$ cat src/rtl/stopwatch_time_fmt_if.sv
// Bus between the stopwatch counter/display stage and the time formatter.
interface stopwatch_time_fmt_if;
    logic [31:0] count_in;
    logic        conv_req;
    logic        busy;
    logic        valid;
    logic [3:0]  min_tens;
    logic [3:0]  min_ones;
    logic [3:0]  sec_tens;
    logic [3:0]  sec_ones;
    logic [3:0]  cs_tens;
    logic [3:0]  cs_ones;
    logic        overflow;

    modport master (
        output count_in, conv_req,
        input  busy, valid, min_tens, min_ones, sec_tens, sec_ones,
               cs_tens, cs_ones, overflow
    );

    modport slave (
        input  count_in, conv_req,
        output busy, valid, min_tens, min_ones, sec_tens, sec_ones,
               cs_tens, cs_ones, overflow
    );
endinterface

$ cat src/rtl/stopwatch_time_fmt.sv
// Tick count to MM:SS.cc BCD formatter. Six back-to-back restoring divisions
// (32 cycles each) share one divider; digits are committed all at once.
module stopwatch_time_fmt #(
    parameter logic [31:0] TICKS_PER_CS = 32'd1000000
) (
    input  logic                 clk,
    input  logic                 rst,
    stopwatch_time_fmt_if.slave  bus
);
    typedef enum logic {S_IDLE, S_DIV} state_t;

    state_t      r_state, w_state_nxt;
    logic [2:0]  r_k;
    logic [4:0]  r_bit;
    logic [31:0] r_dvd;
    logic [31:0] r_quo;
    logic [32:0] r_rem;
    logic [31:0] r_min, r_sec, r_cs;
    logic [3:0]  r_mt, r_mo, r_st, r_so;
    logic [3:0]  r_o_mt, r_o_mo, r_o_st, r_o_so, r_o_ct, r_o_co;
    logic        r_o_ovf, r_valid;

    logic [31:0] w_dvsr;
    logic [32:0] w_shift, w_rem_nxt;
    logic [31:0] w_quo_nxt;
    logic        w_ge, w_accept, w_done, w_busy;
    logic        w_unused;

    assign w_accept = (r_state == S_IDLE) && bus.conv_req;
    assign w_done   = (r_state == S_DIV) && (r_bit == 5'd0) && (r_k == 3'd5);
    // remainder is always < divisor, so the top bit never carries into the shift
    assign w_unused = r_rem[32];

    // divisor for the current division step
    always_comb begin
        w_dvsr = 32'd10;
        case (r_k)
            3'd0:    w_dvsr = TICKS_PER_CS;
            3'd1:    w_dvsr = 32'd6000;
            3'd2:    w_dvsr = 32'd100;
            default: w_dvsr = 32'd10;
        endcase
    end

    // one restoring-division step: shift in next dividend bit, trial subtract
    always_comb begin
        w_shift   = {r_rem[31:0], r_dvd[r_bit]};
        w_ge      = (w_shift >= {1'b0, w_dvsr});
        w_rem_nxt = w_ge ? (w_shift - {1'b0, w_dvsr}) : w_shift;
        w_quo_nxt = r_quo | ({31'd0, w_ge} << r_bit);
    end

    // FSM state register
    always_ff @(posedge clk or posedge rst) begin
        if (rst) r_state <= S_IDLE;
        else     r_state <= w_state_nxt;
    end

    // FSM next-state logic
    always_comb begin
        w_state_nxt = r_state;
        case (r_state)
            S_IDLE:  if (bus.conv_req) w_state_nxt = S_DIV;
            S_DIV:   if (w_done)       w_state_nxt = S_IDLE;
            default: w_state_nxt = S_IDLE;
        endcase
    end

    // FSM outputs
    always_comb begin
        w_busy = (r_state == S_DIV);
    end

    // divider datapath, intermediate results and committed digits
    always_ff @(posedge clk or posedge rst) begin
        if (rst) begin
            r_k     <= 3'd0;
            r_bit   <= 5'd31;
            r_dvd   <= 32'd0;
            r_quo   <= 32'd0;
            r_rem   <= 33'd0;
            r_min   <= 32'd0;
            r_sec   <= 32'd0;
            r_cs    <= 32'd0;
            r_mt    <= 4'd0;
            r_mo    <= 4'd0;
            r_st    <= 4'd0;
            r_so    <= 4'd0;
            r_o_mt  <= 4'd0;
            r_o_mo  <= 4'd0;
            r_o_st  <= 4'd0;
            r_o_so  <= 4'd0;
            r_o_ct  <= 4'd0;
            r_o_co  <= 4'd0;
            r_o_ovf <= 1'b0;
            r_valid <= 1'b0;
        end else begin
            r_valid <= 1'b0;
            if (w_accept) begin
                r_dvd <= bus.count_in;
                r_k   <= 3'd0;
                r_bit <= 5'd31;
                r_rem <= 33'd0;
                r_quo <= 32'd0;
            end else if (r_state == S_DIV) begin
                if (r_bit != 5'd0) begin
                    r_rem <= w_rem_nxt;
                    r_quo <= w_quo_nxt;
                    r_bit <= r_bit - 5'd1;
                end else begin
                    // last bit: hand the result to the next division
                    r_rem <= 33'd0;
                    r_quo <= 32'd0;
                    r_bit <= 5'd31;
                    r_k   <= r_k + 3'd1;
                    case (r_k)
                        3'd0: r_dvd <= w_quo_nxt;
                        3'd1: begin
                            r_min <= w_quo_nxt;
                            r_dvd <= w_rem_nxt[31:0];
                        end
                        3'd2: begin
                            r_sec <= w_quo_nxt;
                            r_cs  <= w_rem_nxt[31:0];
                            r_dvd <= r_min;
                        end
                        3'd3: begin
                            // meaningless when minutes > 99; masked by saturation
                            r_mt  <= w_quo_nxt[3:0];
                            r_mo  <= w_rem_nxt[3:0];
                            r_dvd <= r_sec;
                        end
                        3'd4: begin
                            r_st  <= w_quo_nxt[3:0];
                            r_so  <= w_rem_nxt[3:0];
                            r_dvd <= r_cs;
                        end
                        default: begin
                            r_k     <= 3'd0;
                            r_valid <= 1'b1;
                            if (r_min > 32'd99) begin
                                r_o_mt  <= 4'd9;
                                r_o_mo  <= 4'd9;
                                r_o_st  <= 4'd5;
                                r_o_so  <= 4'd9;
                                r_o_ct  <= 4'd9;
                                r_o_co  <= 4'd9;
                                r_o_ovf <= 1'b1;
                            end else begin
                                r_o_mt  <= r_mt;
                                r_o_mo  <= r_mo;
                                r_o_st  <= r_st;
                                r_o_so  <= r_so;
                                r_o_ct  <= w_quo_nxt[3:0];
                                r_o_co  <= w_rem_nxt[3:0];
                                r_o_ovf <= 1'b0;
                            end
                        end
                    endcase
                end
            end
        end
    end

    assign bus.busy     = w_busy;
    assign bus.valid    = r_valid;
    assign bus.min_tens = r_o_mt;
    assign bus.min_ones = r_o_mo;
    assign bus.sec_tens = r_o_st;
    assign bus.sec_ones = r_o_so;
    assign bus.cs_tens  = r_o_ct;
    assign bus.cs_ones  = r_o_co;
    assign bus.overflow = r_o_ovf;
endmodule

$ cat src/flat_wrapper.sv
// flat-port wrapper written by rule: the top's interface ports become plain ports
module stopwatch_time_fmt_flat 
#(
    parameter logic [31:0] TICKS_PER_CS = 32'd1000000
)
  (clk, rst, bus_count_in, bus_conv_req, bus_busy, bus_valid, bus_min_tens, bus_min_ones, bus_sec_tens, bus_sec_ones, bus_cs_tens, bus_cs_ones, bus_overflow);
  stopwatch_time_fmt_if bus_i ();
  input  logic clk;
  input  logic rst;
  input wire logic [$bits(bus_i.count_in)-1:0] bus_count_in;
  input wire logic [$bits(bus_i.conv_req)-1:0] bus_conv_req;
  output wire logic [$bits(bus_i.busy)-1:0] bus_busy;
  output wire logic [$bits(bus_i.valid)-1:0] bus_valid;
  output wire logic [$bits(bus_i.min_tens)-1:0] bus_min_tens;
  output wire logic [$bits(bus_i.min_ones)-1:0] bus_min_ones;
  output wire logic [$bits(bus_i.sec_tens)-1:0] bus_sec_tens;
  output wire logic [$bits(bus_i.sec_ones)-1:0] bus_sec_ones;
  output wire logic [$bits(bus_i.cs_tens)-1:0] bus_cs_tens;
  output wire logic [$bits(bus_i.cs_ones)-1:0] bus_cs_ones;
  output wire logic [$bits(bus_i.overflow)-1:0] bus_overflow;
  assign bus_i.count_in = bus_count_in;
  assign bus_i.conv_req = bus_conv_req;
  assign bus_busy = bus_i.busy;
  assign bus_valid = bus_i.valid;
  assign bus_min_tens = bus_i.min_tens;
  assign bus_min_ones = bus_i.min_ones;
  assign bus_sec_tens = bus_i.sec_tens;
  assign bus_sec_ones = bus_i.sec_ones;
  assign bus_cs_tens = bus_i.cs_tens;
  assign bus_cs_ones = bus_i.cs_ones;
  assign bus_overflow = bus_i.overflow;
  stopwatch_time_fmt #(.TICKS_PER_CS(TICKS_PER_CS)) u_core (.clk(clk), .rst(rst), .bus(bus_i));
endmodule
$ cat config.mk
export PLATFORM = asap7
export DESIGN_NAME = stopwatch_time_fmt_flat
export DESIGN_NICKNAME = d
export VERILOG_FILES = /design/src/rtl/stopwatch_time_fmt_if.sv /design/src/rtl/stopwatch_time_fmt.sv /design/src/flat_wrapper.sv
export SDC_FILE = /design/constraint.sdc
export NUM_CORES = 1
export LEC_CHECK = 0
export ABC_AREA = 1
export BUFFER_PORTS_ARGS = -buffer_cell BUFx2_ASAP7_75t_R
export CORE_MARGIN = 0.5
export CORE_UTILIZATION = 38
export CORNER = TC
export CTS_BUF_LIST = BUFx8_ASAP7_75t_R
export DETAILED_ROUTE_END_ITERATION = 16
export PLACE_DENSITY = 0.56
export SLEW_MARGIN = 20
export SYNTH_ARGS = -nofsm -noshare
export SYNTH_HDL_FRONTEND = slang
export SYNTH_SLANG_ARGS = --single-unit
$ cat constraint.sdc
# times in ps, capacitances in fF
create_clock -name clk -period 1970 [get_ports clk]
set_clock_uncertainty 15 [all_clocks]
set_input_delay 98.5 -clock clk [delete_from_list [all_inputs] [get_ports clk]]
set_output_delay 98.5 -clock clk [all_outputs]
set_load 3 [all_outputs]
==> metrics.md, run 1 <==
| Metric | Value |
|---|---|
| Vias | 16700 |
| Overall power after layout | between 0.9 and 1 mW |
| Number of maximum-capacitance constraint violations | 0 |
| Switch share | ~50% |
| Post-cts sizing count | 0 |
| Placed inst area | between 200 and 250 um2 |
| Die outline width | approximately 25 um |
| Max VDD drop | ~1.1 mV |
| Yosys top cell by area | DFFASRHQNx1 |
| Area growth from synthesis to final layout | 9.78% |
| Period minus WS final | ~860 ps |
| Ports | 62 |
| Post-synthesis instance area | approximately 230 um2 |
| PortBufs | just over 60 |
| Combined area of the multi-input logic cells | 118 um2 |
| Sort of element at the end of the critical path | register |
| Clock Tree Root | BUFx8 |
| Global-route wire length before repair | 9080 um |
| Average cell area after synthesis | 0.136 um2 |
| Kind of start point of the critical path | register |
| Area occupied by registers | between 90 and 100 um2 |
| Global-route usage over all layers | between 10% and 20% |
| Ratio of routed vias to standard cells | 7.77 |
| Initial standard-cell utilization of the core | between 30% and 40% |
| Sequential cell area fraction in the yosys report | 40.5% |
| Leak Pwr | between 150 and 200 nW |
| Final number of max-transition violations | 0 |
| Path class of the lowest-slack min-delay path | in2async |
| Number of global-route vias before repair | 14100 |
| Largest net degree at the start of global routing | 100 |
| Height of the die | roughly 25 um |
| Setup slack after placement | ~1200 ps |
| Transition time at the pin with the least slew margin | 290 ps |
| Number of hold-repair buffers added at the cts stage | 0 |
| Pwr per Cell Area | approximately 3900 nW/um2 |
| Combinational group share of total power | approximately three fifths |
| Setup Viol. Count Final | 0 |
| Area enclosed by the die boundary | about 650 um2 |
| CORE AREA | slightly below 600 um2 |
| Final worst setup slack | between 1000 and 1500 ps |
| Clock slew at the register clock pins of the worst setup and hold paths | around 15 ps |
| Clock tree from TritonCTS | built |
| Remaining global-route overflow | 0 |
| Flip-flop and latch count after synthesis | 243 |
| Number of hold violations in the final report | 0 |
| Remaining DRCs | 0 |
| Sink count of the clock tree | about 240 |
| Fraction of layout instances using a drive strength above 1 | 16.1% |
| Clock Tree Buf Depth | 3 |
| Number of detailed-routing iterations run before antenna repair | 4 |
| Net Switching | 0.487 mW |
| Clock Latency Late Sink | approximately 85 ps |
| Worst slew margin relative to its limit | approximately a tenth |
| Reg-to-reg critical path startpoint | u_core.r_k[0] |
| Antenna cell count | 0 |
| Post-route fraction of the period consumed by the critical path | between 40% and 50% |
| Gpl congestion | around 0.6 |
| Highest net fanout along the worst path | 28 |
| RSZ-0062 raised after global routing | no |
| Worst setup path class | reg2reg |
| Status | completed |
| Post-route setup TNS | 0 ps |
| Gate count after technology mapping | between 1500 and 2000 |
| H-tree depth | 2 |
| Internal Power | 0.491 mW |
| Data arrival, critical path | roughly 900 ps |
| Final net count | around 2000 |
| Synth top area share | 40.5% |
| Count of routing violations after the opening detailed-route iteration | approximately 390 |
| Required time of the critical path | around 2000 ps |
| Synth unique cells | 43 |
| Row Count | 90 |
| Antenna-violating nets left | 0 |
| Wire length per cell | slightly below 3 um |
| Sequential share of power | between 20% and 30% |
| Clock share of power | approximately an eighth |
| Sum of routed wire length over all layers | between 6000 and 7000 um |
| Half-perimeter wire length after detailed placement | around 4600 um |
| Number of buffers added for setup after CTS | 0 |
| Number of inserted filler cells in the final layout | 3035 |
| Post-layout instance area | 250 um2 |
| Launching element of the worst setup path | u_core.r_k[0] |
| Max Clock Freq | roughly 1.2 GHz |
| Clock buffers created by TritonCTS | 34 |
| Warnings, synthesis | 1 |
| Top cells by area, synth | DFFASRHQNx1, NOR2x1, OAI21x1 |
[worst max-delay path, stage by stage, from the launching register on]
cell	delay [ps]
DFFASRHQNx1	123
INVx1	86
NOR2x1	67
INVx1	117
NAND2x1	28
NOR2x1	93
INVx1	69
BUFx3	58
OA211x2	76
AOI21x1	16
OAI21x1	18
AOI21x1	16
[worst paths after layout]
check	slack, ps	cells after the start	endpoint
setup / recovery	1110	11	u_core.r_dvd[25]
hold / removal	13	2	u_core.bus.min_tens[2]
setup reg to reg	1110	11	u_core.r_dvd[25]
hold reg to reg	42	1	u_core.bus.sec_ones[3]
max in group asynchronous	1603	4	u_core.r_bit[2]
min in group clk	21	3	u_core.r_dvd[16]
[area by class of cell]
type / instances / share of cell area (%)
Multi-Input combinational cell: 1114 / 47.1
Inverter: 229 / 4.08
Tap cell: 180 / 2.10
Clock buffer: 39 / 2.73
Timing Repair Buffer: 78 / 2.49
Clock inverter: 17 / 0.362
Tie cell: 243 / 4.25
Sequential cell: 243 / 36.9
[metrics by stage]
stage / util (%) / cells / hold slack (ps)
2_1_floorplan: - / 1919 / 39.4
3_3_place_gp: 40.8 / 2085 / 42.7
3_5_place_dp: 40.8 / 2085 / 42.5
4_1_cts: 42.1 / 2141 / 16.0
5_1_grt: 42.1 / 2143 / 9.67
6_report: 42.1 / 2143 / 13.0
[logic make-up after synthesis]
kind of cell	Yosys count	share of synthesized area [%]
compound gates	536	26.7
xor+xnor	34	2.41
fa+ha+maj	2	0.147
buf+inv	319	7.79
flops	243	40.5
other cells	1	0.0192
simple gates	542	22.4
[sequential cells by signal, summed over array words and instances (netlist names)]
| name | cells |
|---|---|
| u_core.bus.busy | 1 |
| u_core.bus.cs_ones | 4 |
| u_core.bus.cs_tens | 4 |
| u_core.bus.min_ones | 4 |
| u_core.bus.min_tens | 4 |
| u_core.bus.overflow | 1 |
| u_core.bus.sec_ones | 4 |
| u_core.bus.sec_tens | 4 |
| u_core.bus.valid | 1 |
| u_core.r_bit | 5 |
| u_core.r_cs | 32 |
| u_core.r_dvd | 32 |
| u_core.r_k | 3 |
| u_core.r_min | 32 |
| u_core.r_mo | 4 |
| u_core.r_mt | 4 |
| u_core.r_quo | 32 |
| u_core.r_rem | 32 |
| u_core.r_sec | 32 |
| u_core.r_so | 4 |
| u_core.r_st | 4 |
[power by group through the flow]
stage / registers (mW) / clock network (mW) / logic, mW
2_1_floorplan: 0.240 / 0 / 0.521
3_3_place_gp: 0.259 / 0 / 0.591
3_5_place_dp: 0.258 / 0 / 0.593
4_1_cts: 0.256 / 0.127 / 0.595
5_1_grt: 0.260 / 0.132 / 0.621
6_report: 0.257 / 0.125 / 0.596
[Yosys cell counts]
master	n
AND2x4	2
NAND2x2	8
AO32x1	8
TIEHIx1	1
AOI221x1	1
OAI21x1	129
XOR2x2	32
AO22x1	32
AND5x1	4
INVx2	7
OR3x1	20
AND2x2	39
NOR3x1	11
BUFx12f	2
BUFx3	13
OR4x1	6
NAND3x2	1
MAJx2	1
BUFx2	69
OAI22x1	17
AOI22x1	24
AND3x1	12
AND4x1	7
NAND3x1	17
AO21x2	4
OA21x2	29
OA22x2	14
OA211x2	36
AO22x2	5
FAx1	1
XOR2x1	2
AOI211x1	2
BUFx6f	6
NAND2x1	159
OR2x2	4
NOR2x1	243
DFFASRHQNx1	243
NOR2x2	9
AOI21x1	108
INVx1	221
INVx4	1
AO21x1	126
AO221x1	1
[routing by layer]
metal	share of wire, %	track usage, %	up-vias	wire length (um)
M7	0	0	-	0
M5	1.9	1.84	0	122
M2	39	28.5	9674	2440
M3	51	24.2	1052	3190
M1	-	-	5798	-
M4	8.9	2.48	127	560
M6	0	0	0	0
[layout by cell type (no fill, tap or decap), types with 14 or more instances in the layout]
| cell type | count |
|---|---|
| AND2x2 | 39 |
| OA211x2 | 36 |
| BUFx2 | 61 |
| XOR2x2 | 32 |
| DFFASRHQNx1 | 243 |
| AO21x1 | 126 |
| TIEHIx1 | 243 |
| NAND2x1 | 159 |
| BUFx8 | 39 |
| OAI21x1 | 129 |
| NAND3x1 | 17 |
| AOI22x1 | 24 |
| INVx1 | 231 |
| NOR2x1 | 243 |
| OA21x2 | 29 |
| AOI21x1 | 108 |
| OR3x1 | 20 |
| OA22x2 | 14 |
| AO22x1 | 32 |
| OAI22x1 | 17 |
No activity file was read; power rests on OpenSTA's default activity.
==> run 2, diff against run 1 <==
--- a/config.mk
+++ b/config.mk
@@ -12,7 +12,7 @@
 export CORNER = TC
 export CTS_BUF_LIST = BUFx8_ASAP7_75t_R
 export DETAILED_ROUTE_END_ITERATION = 16
-export PLACE_DENSITY = 0.56
+export PLACE_DENSITY = 0.58
 export SLEW_MARGIN = 20
 export SYNTH_ARGS = -nofsm -noshare
 export SYNTH_HDL_FRONTEND = slang
==> constraint.sdc (replaced) <==
# times in ps, capacitances in fF
create_clock -name clk -period 745 [get_ports clk]
set_clock_uncertainty 15 [all_clocks]
set_input_delay 37.25 -clock clk [delete_from_list [all_inputs] [get_ports clk]]
set_output_delay 37.25 -clock clk [all_outputs]
set_load 3 [all_outputs]
==> run 2 against run 1 <==
Effect of this change:
- critical path depth rose by 6
- non-clock buffer count rose by 111
- sequential power rose to 2.6 times the previous value
- fmax rose by 36%
- critical endpoint is now u_core.r_dvd[6]
- worst hold slack got worse by 10 ps
- global-route usage rose by 0.081 points
- setup slack got worse by 1000 ps
- final area rose by 3.5%
- sequential share of layout area fell by 1.2 points
- register-to-register slack got worse by 1000 ps
- via count rose by 2.8%
==> metrics.md, run 2 (same netlist as run 1, synthesis figures left out) <==
| Metric | Value |
|---|---|
| Clock Tree Root | BUFx8 |
| WHS | approximately 2.6 ps |
| Gpl congestion | between 0.6 and 0.7 |
| Clock buffers created by TritonCTS | 31 |
| Count of routing violations after the opening detailed-route iteration | between 300 and 400 |
| Clock tree from TritonCTS | built |
| Slowest-stage cell, CP | DFFASRHQNx1 |
| Row Count | 90 |
| Remaining global-route overflow | 0 |
| Maximum cell stage delay along the critical path | between 100 and 150 ps |
| CORE AREA | 593 um2 |
| Final number of max-transition violations | 0 |
| RSZ-0062 raised after global routing | no |
| Top Family by Delay on Critical Path | simple AND/OR/NAND/NOR gates |
| Clock slew at the register clock pins of the worst setup and hold paths | 16 ps |
| PortBufs | 61 |
| Setup slack after placement | about 130 ps |
| H-tree depth | 1 |
| Number of global-route vias before repair | about 15000 |
| Largest net degree at the start of global routing | about 120 |
| Sequential share of power | between 20% and 30% |
| Clock Tree Buf Depth | 3 |
| Leak Pwr | around 170 nW |
| Sink count of the clock tree | about 240 |
| Combined area of the multi-input logic cells | between 100 and 150 um2 |
| Reg-to-reg critical path startpoint | u_core.r_k[2] |
| Area enclosed by the die boundary | between 600 and 700 um2 |
| Area occupied by registers | just over 90 um2 |
| Internal Power | 1.33 mW |
| Number of hold violations in the final report | 0 |
| Commonest cells after routing, fill and taps aside | NOR2x1, DFFASRHQNx1, TIEHIx1 |
| Number of maximum-capacitance constraint violations | 0 |
| Remaining DRCs | 0 |
| Post-route fraction of the period consumed by the critical path | a little over four fifths |
| Vias | 17100 |
| Wire length per cell | 2.84 um |
| Final worst setup slack | approximately 110 ps |
| Clock share of power | 12.7% |
| List of cells traversed by the critical path | NAND2x2, NOR2x2, NAND2x1, NAND2x1, NAND2x2, INVx1, NAND2x1, OAI21x1, NAND2x2, AND2x4, NAND2x2, NOR2x1, OAI21x1, AOI21x1, NAND2x1, AOI21x1, BUFx2 |
| Data arrival, critical path | 688 ps |
| Pwr per Cell Area | 10200 nW/um2 |
| Ratio of routed vias to standard cells | between 7 and 8 |
| Die outline width | about 25 um |
| Final net count | approximately 2100 |
| Ports | between 60 and 70 |
| Sum of routed wire length over all layers | around 6400 um |
| Path class of the lowest-slack min-delay path | in2async |
| Global-route usage over all layers | 11.8% |
| Worst slew margin relative to its limit | around 22% |
| Worst path bufs/invs | 2 |
| Required time of the critical path | roughly 800 ps |
| Post-cts sizing count | 0 |
| Clock Latency Late Sink | between 90 and 100 ps |
| R2r worst-path depth | 17 |
| Period minus WS final | 632 ps |
| Max Clock Freq | 1.58 GHz |
| Fraction of layout instances using a drive strength above 1 | between 20% and 30% |
| Global-route wire length before repair | slightly above 9000 um |
| Initial standard-cell utilization of the core | a little under two fifths |
| Transition time at the pin with the least slew margin | 249 ps |
| Number of detailed-routing iterations run before antenna repair | 4 |
| Setup Viol. Count Final | 0 |
| Half-perimeter wire length after detailed placement | 4600 um |
| R2r setup slk | 113 ps |
| Highest net fanout along the worst path | 18 |
| Worst R2R End | u_core.r_dvd[6] |
| Area growth from synthesis to final layout | 13.6% |
| Height of the die | 25.5 um |
| Net Switching | roughly 1.3 mW |
| Max VDD drop | 3.81 mV |
| Status | completed |
| Worst setup path class | reg2reg |
| Switch share | between 40% and 50% |
| Combinational group share of total power | between 60 and 70% |
| Antenna cell count | 0 |
| Kind of start point of the critical path | register |
| Number of buffers added for setup after CTS | 0 |
| Number of inserted filler cells in the final layout | 3078 |
| Post-route setup TNS | 0 ps |
| Sort of element at the end of the critical path | register |
| Antenna-violating nets left | 0 |
| Overall power after layout | about 2.6 mW |
==> run 2: cell count changes in the layout (fill, tap and decap cells not counted) <==
cell    change
BUFx2      +99
INVx1       -3
BUFx24      +1
BUFx10      +1
BUFx8       +1
INVx6       +2
INVx4       -1
BUFx3      +14
BUFx6f      -4
==> run 2: cell type report <==
type	count	share of cell area (%)
multi-input cells	1114	45.5
flip-flops and latches	243	35.6
repair buffers	189	5.70
tie cells	243	4.11
inverters	229	3.96
clock buffers	40	2.71
well taps	180	2.03
clock inverters	15	0.344
==> run 2: power by group through the flow <==
| stage | registers [mW] | logic (mW) | clock network, mW |
|---|---|---|---|
| global placement | 0.675 | 1.59 | 0 |
| CTS | 0.669 | 1.63 | 0.339 |
| finish | 0.671 | 1.64 | 0.336 |
| detailed placement | 0.676 | 1.60 | 0 |
| floorplan | 0.633 | 1.38 | 0 |
| global route | 0.679 | 1.70 | 0.352 |
==> run 2: worst max-delay path by stage <==
stage / from / cells after the start / slack (ps) / endpoint
floorplan: u_core.r_k[0] / 18 / 200 / u_core.r_dvd[4]
global placement: u_core.r_k[2] / 16 / 138 / u_core.r_dvd[27]
detailed placement: u_core.r_k[2] / 14 / 134 / u_core.r_rem[3]
CTS: u_core.r_k[2] / 17 / 125 / u_core.r_dvd[6]
global route: u_core.r_k[2] / 17 / 95 / u_core.r_dvd[6]
finish: u_core.r_k[2] / 17 / 113 / u_core.r_dvd[6]
==> run 2: worst min-delay path: cells and delay by family <==
kind / cells / cell delay [ps]
buffers and inverters: 5 / 110
==> run 2: through the flow <==
| stage | std cells | instance area, um2 | util [%] |
|---|---|---|---|
| after floorplan | 1919 | 238 | - |
| after global placement | 2098 | 243 | 41.0 |
| after detailed placement | 2098 | 243 | 41.0 |
| after CTS | 2250 | 258 | 43.5 |
| after global routing | 2253 | 259 | 43.6 |
| final | 2253 | 259 | 43.6 |
==> run 2: repair_timing <==
action,CTS,global route
hold buffers,97,2
endpoints found under the setup margin,0,0
hold endpoints to repair,143,3
==> run 2: layer usage <==
metal | GRT usage, % | routed length [um] | vias up
M1 | - | - | 6015
M2 | 28.4 | 2410 | 9910
M3 | 25.1 | 3270 | 1080
M4 | 2.20 | 607 | 117
M5 | 1.54 | 105 | 0
M6 | 0 | 0 | 0
M7 | 0 | 0 | -
==> run 3, diff against run 2 <==
--- a/config.mk
+++ b/config.mk
@@ -12,7 +12,7 @@
 export CORNER = TC
 export CTS_BUF_LIST = BUFx8_ASAP7_75t_R
 export DETAILED_ROUTE_END_ITERATION = 16
-export PLACE_DENSITY = 0.58
+export PLACE_DENSITY = 0.56
 export SLEW_MARGIN = 20
 export SYNTH_ARGS = -nofsm -noshare
 export SYNTH_HDL_FRONTEND = slang
==> constraint.sdc (replaced) <==
# times in ps, capacitances in fF
create_clock -name clk -period 590 [get_ports clk]
set_clock_uncertainty 15 [all_clocks]
set_input_delay 29.5 -clock clk [delete_from_list [all_inputs] [get_ports clk]]
set_output_delay 29.5 -clock clk [all_outputs]
set_load 3 [all_outputs]
==> run 3 against run 2 <==
Effect of this change:
- register-to-register slack got worse by 110 ps
- critical path depth fell by 4
- setup slack got worse by 110 ps
- global-route usage rose by 1.0 points
- clock power rose by 30%
- core utilization rose by 0.74 points
- combinational power rose by 29%
- routed wire length rose by 8.9%
- clock-buffer cell count fell by 1
- sequential power rose by 26%
- cell count rose by 2.1%
- critical path type unchanged
- largest cell class unchanged
==> metrics.md, run 3 (same netlist as run 1, synthesis figures left out) <==
| Metric | Value |
|---|---|
| Number of detailed-routing iterations run before antenna repair | 4 |
| Initial standard-cell utilization of the core | between 30% and 40% |
| Area occupied by registers | between 90 and 100 um2 |
| Fraction of layout instances using a drive strength above 1 | ~22% |
| Area enclosed by the die boundary | between 600 and 700 um2 |
| Sum of routed wire length over all layers | 6960 um |
| Kind of start point of the critical path | register |
| Leak Pwr | 182 nW |
| Highest net fanout along the worst path | 17 |
| Count of routing violations after the opening detailed-route iteration | ~410 |
| Area growth from synthesis to final layout | 15.5% |
| Largest net degree at the start of global routing | 98 |
| CORE AREA | ~590 um2 |
| Clock Tree Root | BUFx8 |
| Final number of max-transition violations | 0 |
| Min-Delay Path Depth | 6 |
| Status | completed |
| Data arrival, critical path | ~640 ps |
| R2r setup slk | 4 ps |
| Worst slew margin relative to its limit | between 20% and 30% |
| Setup Viol. Count Final | 0 |
| Launching element of the worst setup path | u_core.r_k[0] |
| Remaining DRCs | 0 |
| Cell Count, Final, Fillers Out | 2300 |
| Half-perimeter wire length after detailed placement | ~5100 um |
| Number of hold violations in the final report | 0 |
| Gpl congestion | between 0.5 and 0.6 |
| Clock Tree Buf Depth | 3 |
| Reg-to-reg critical path startpoint | u_core.r_k[0] |
| Clock buffers created by TritonCTS | 35 |
| Commonest cells after routing, fill and taps aside | DFFASRHQNx1, TIEHIx1, NOR2x1 |
| Clock slew at the register clock pins of the worst setup and hold paths | approximately 14 ps |
| Pwr per Cell Area | 12900 nW/um2 |
| End of the worst hold path | u_core.r_dvd[13] |
| RSZ-0062 raised after global routing | no |
| Global-route usage over all layers | roughly 13% |
| Sink count of the clock tree | 243 |
| Combined area of the multi-input logic cells | roughly 120 um2 |
| Number of global-route vias before repair | 15300 |
| Die outline width | about 25 um |
| Antenna cell count | 0 |
| Worst R2R End | u_core.r_dvd[2] |
| WHS | 3.90 ps |
| Antenna-violating nets left | 0 |
| Cell count after placement | between 2000 and 2500 |
| R2r worst-path depth | 13 |
| Post-route fraction of the period consumed by the critical path | between 90% and 100% |
| Number of inserted filler cells in the final layout | roughly 3100 |
| Overall power after layout | 3.40 mW |
| Height of the die | 25.5 um |
| Required time of the critical path | 642 ps |
| Ports | 62 |
| Row Count | 90 |
| Period minus WS final | 586 ps |
| Source of the worst hold timing path | bus_count_in[13] |
| Vias | approximately 18000 |
| Global-route wire length before repair | about 10000 um |
| H-tree depth | 2 |
| Clock Latency Late Sink | about 87 ps |
| Number of maximum-capacitance constraint violations | 0 |
| Remaining global-route overflow | 0 |
| Ratio of routed vias to standard cells | roughly 7.7 |
| Transition time at the pin with the least slew margin | ~240 ps |
| Path class of the lowest-slack min-delay path | in2reg |
| Wire length per cell | between 3 and 4 um |
| Post-route setup TNS | 0 ps |
| Sort of element at the end of the critical path | register |
| Worst setup path class | reg2reg |
| Clock tree from TritonCTS | built |
| Final net count | 2130 |
| Max Clock Freq | about 1.7 GHz |
| PortBufs | between 60 and 70 |
| Max VDD drop | ~3.5 mV |
==> run 3: cell count changes in the layout (fill, tap and decap cells not counted), sizes merged <==
cell	delta
BUF	+37
INV	+8
CKINVDC	+1
NAND2	+1
==> run 3: power breakdown <==
group / switching, mW / leakage [nW] / internal, mW
sequential: 0.183 / 38.0 / 0.665
clock: 0.204 / 10.6 / 0.235
combinational: 1.31 / 133 / 0.799
total: 1.70 / 182 / 1.70
==> run 3: how the worst max path moves through the flow <==
stage                                  end  slack (ps)  cells after the start
final                      u_core.r_dvd[2]           4                     13
after global routing       u_core.r_dvd[2]           1                     17
after CTS                 u_core.r_dvd[27]           2                     16
after detailed placement  u_core.r_dvd[27]         0.4                     14
after global placement    u_core.r_dvd[27]           7                     15
after floorplan            u_core.r_dvd[4]          45                     18
==> run 3: critical path, stage by stage, from the launching register on <==
cell and delay (ps):
DFFASRHQNx1 94, BUFx3 47, INVx1 19, BUFx3 32
NOR2x1 56, INVx1 32, NAND2x1 17, NOR2x1 15
INVx1 72, OA211x2 85, AOI21x1 15, NAND2x1 21
AOI21x1 15, BUFx2 19
==> run 3: cell type report <==
class	count	area share (%)
multi-input combinational	1115	44.8
sequential	243	35.0
timing repair buffer	227	7.00
tie	243	4.04
inverter	229	3.89
clock buffer	39	2.59
tap	180	2.00
clock inverter	24	0.632
==> run 3: timing repair <==
action,4_1_cts,5_1_grt
gates resized for setup,0,1
hold endpoints to repair,99,0
cloned,0,1
endpoints found under the setup margin,1,54
setup buffers,4,12
pin swaps,1,5
hold buffers,103,0
==> run 3: per-layer routing <==
layer / global-route usage (%) / wire (um) / share of wire [%] / vias to the layer above
M1: - / - / - / 6108
M4: 3.39 / 750 / 11 / 148
M2: 30.3 / 2580 / 37 / 10100
M7: 0 / 0 / 0 / -
M3: 26.5 / 3470 / 50 / 1229
M6: 0 / 0 / 0 / 0
M5: 2.32 / 156 / 2.2 / 0
==> run 3: metrics by stage <==
stage	setup WS [ps]	utilization [%]	area, um2
finish	4.07	44.3	263
global route	1.24	44.3	263
CTS	2.17	44.0	261
detailed placement	0.422	41.2	245
global placement	6.82	41.2	245
floorplan	44.8	-	238
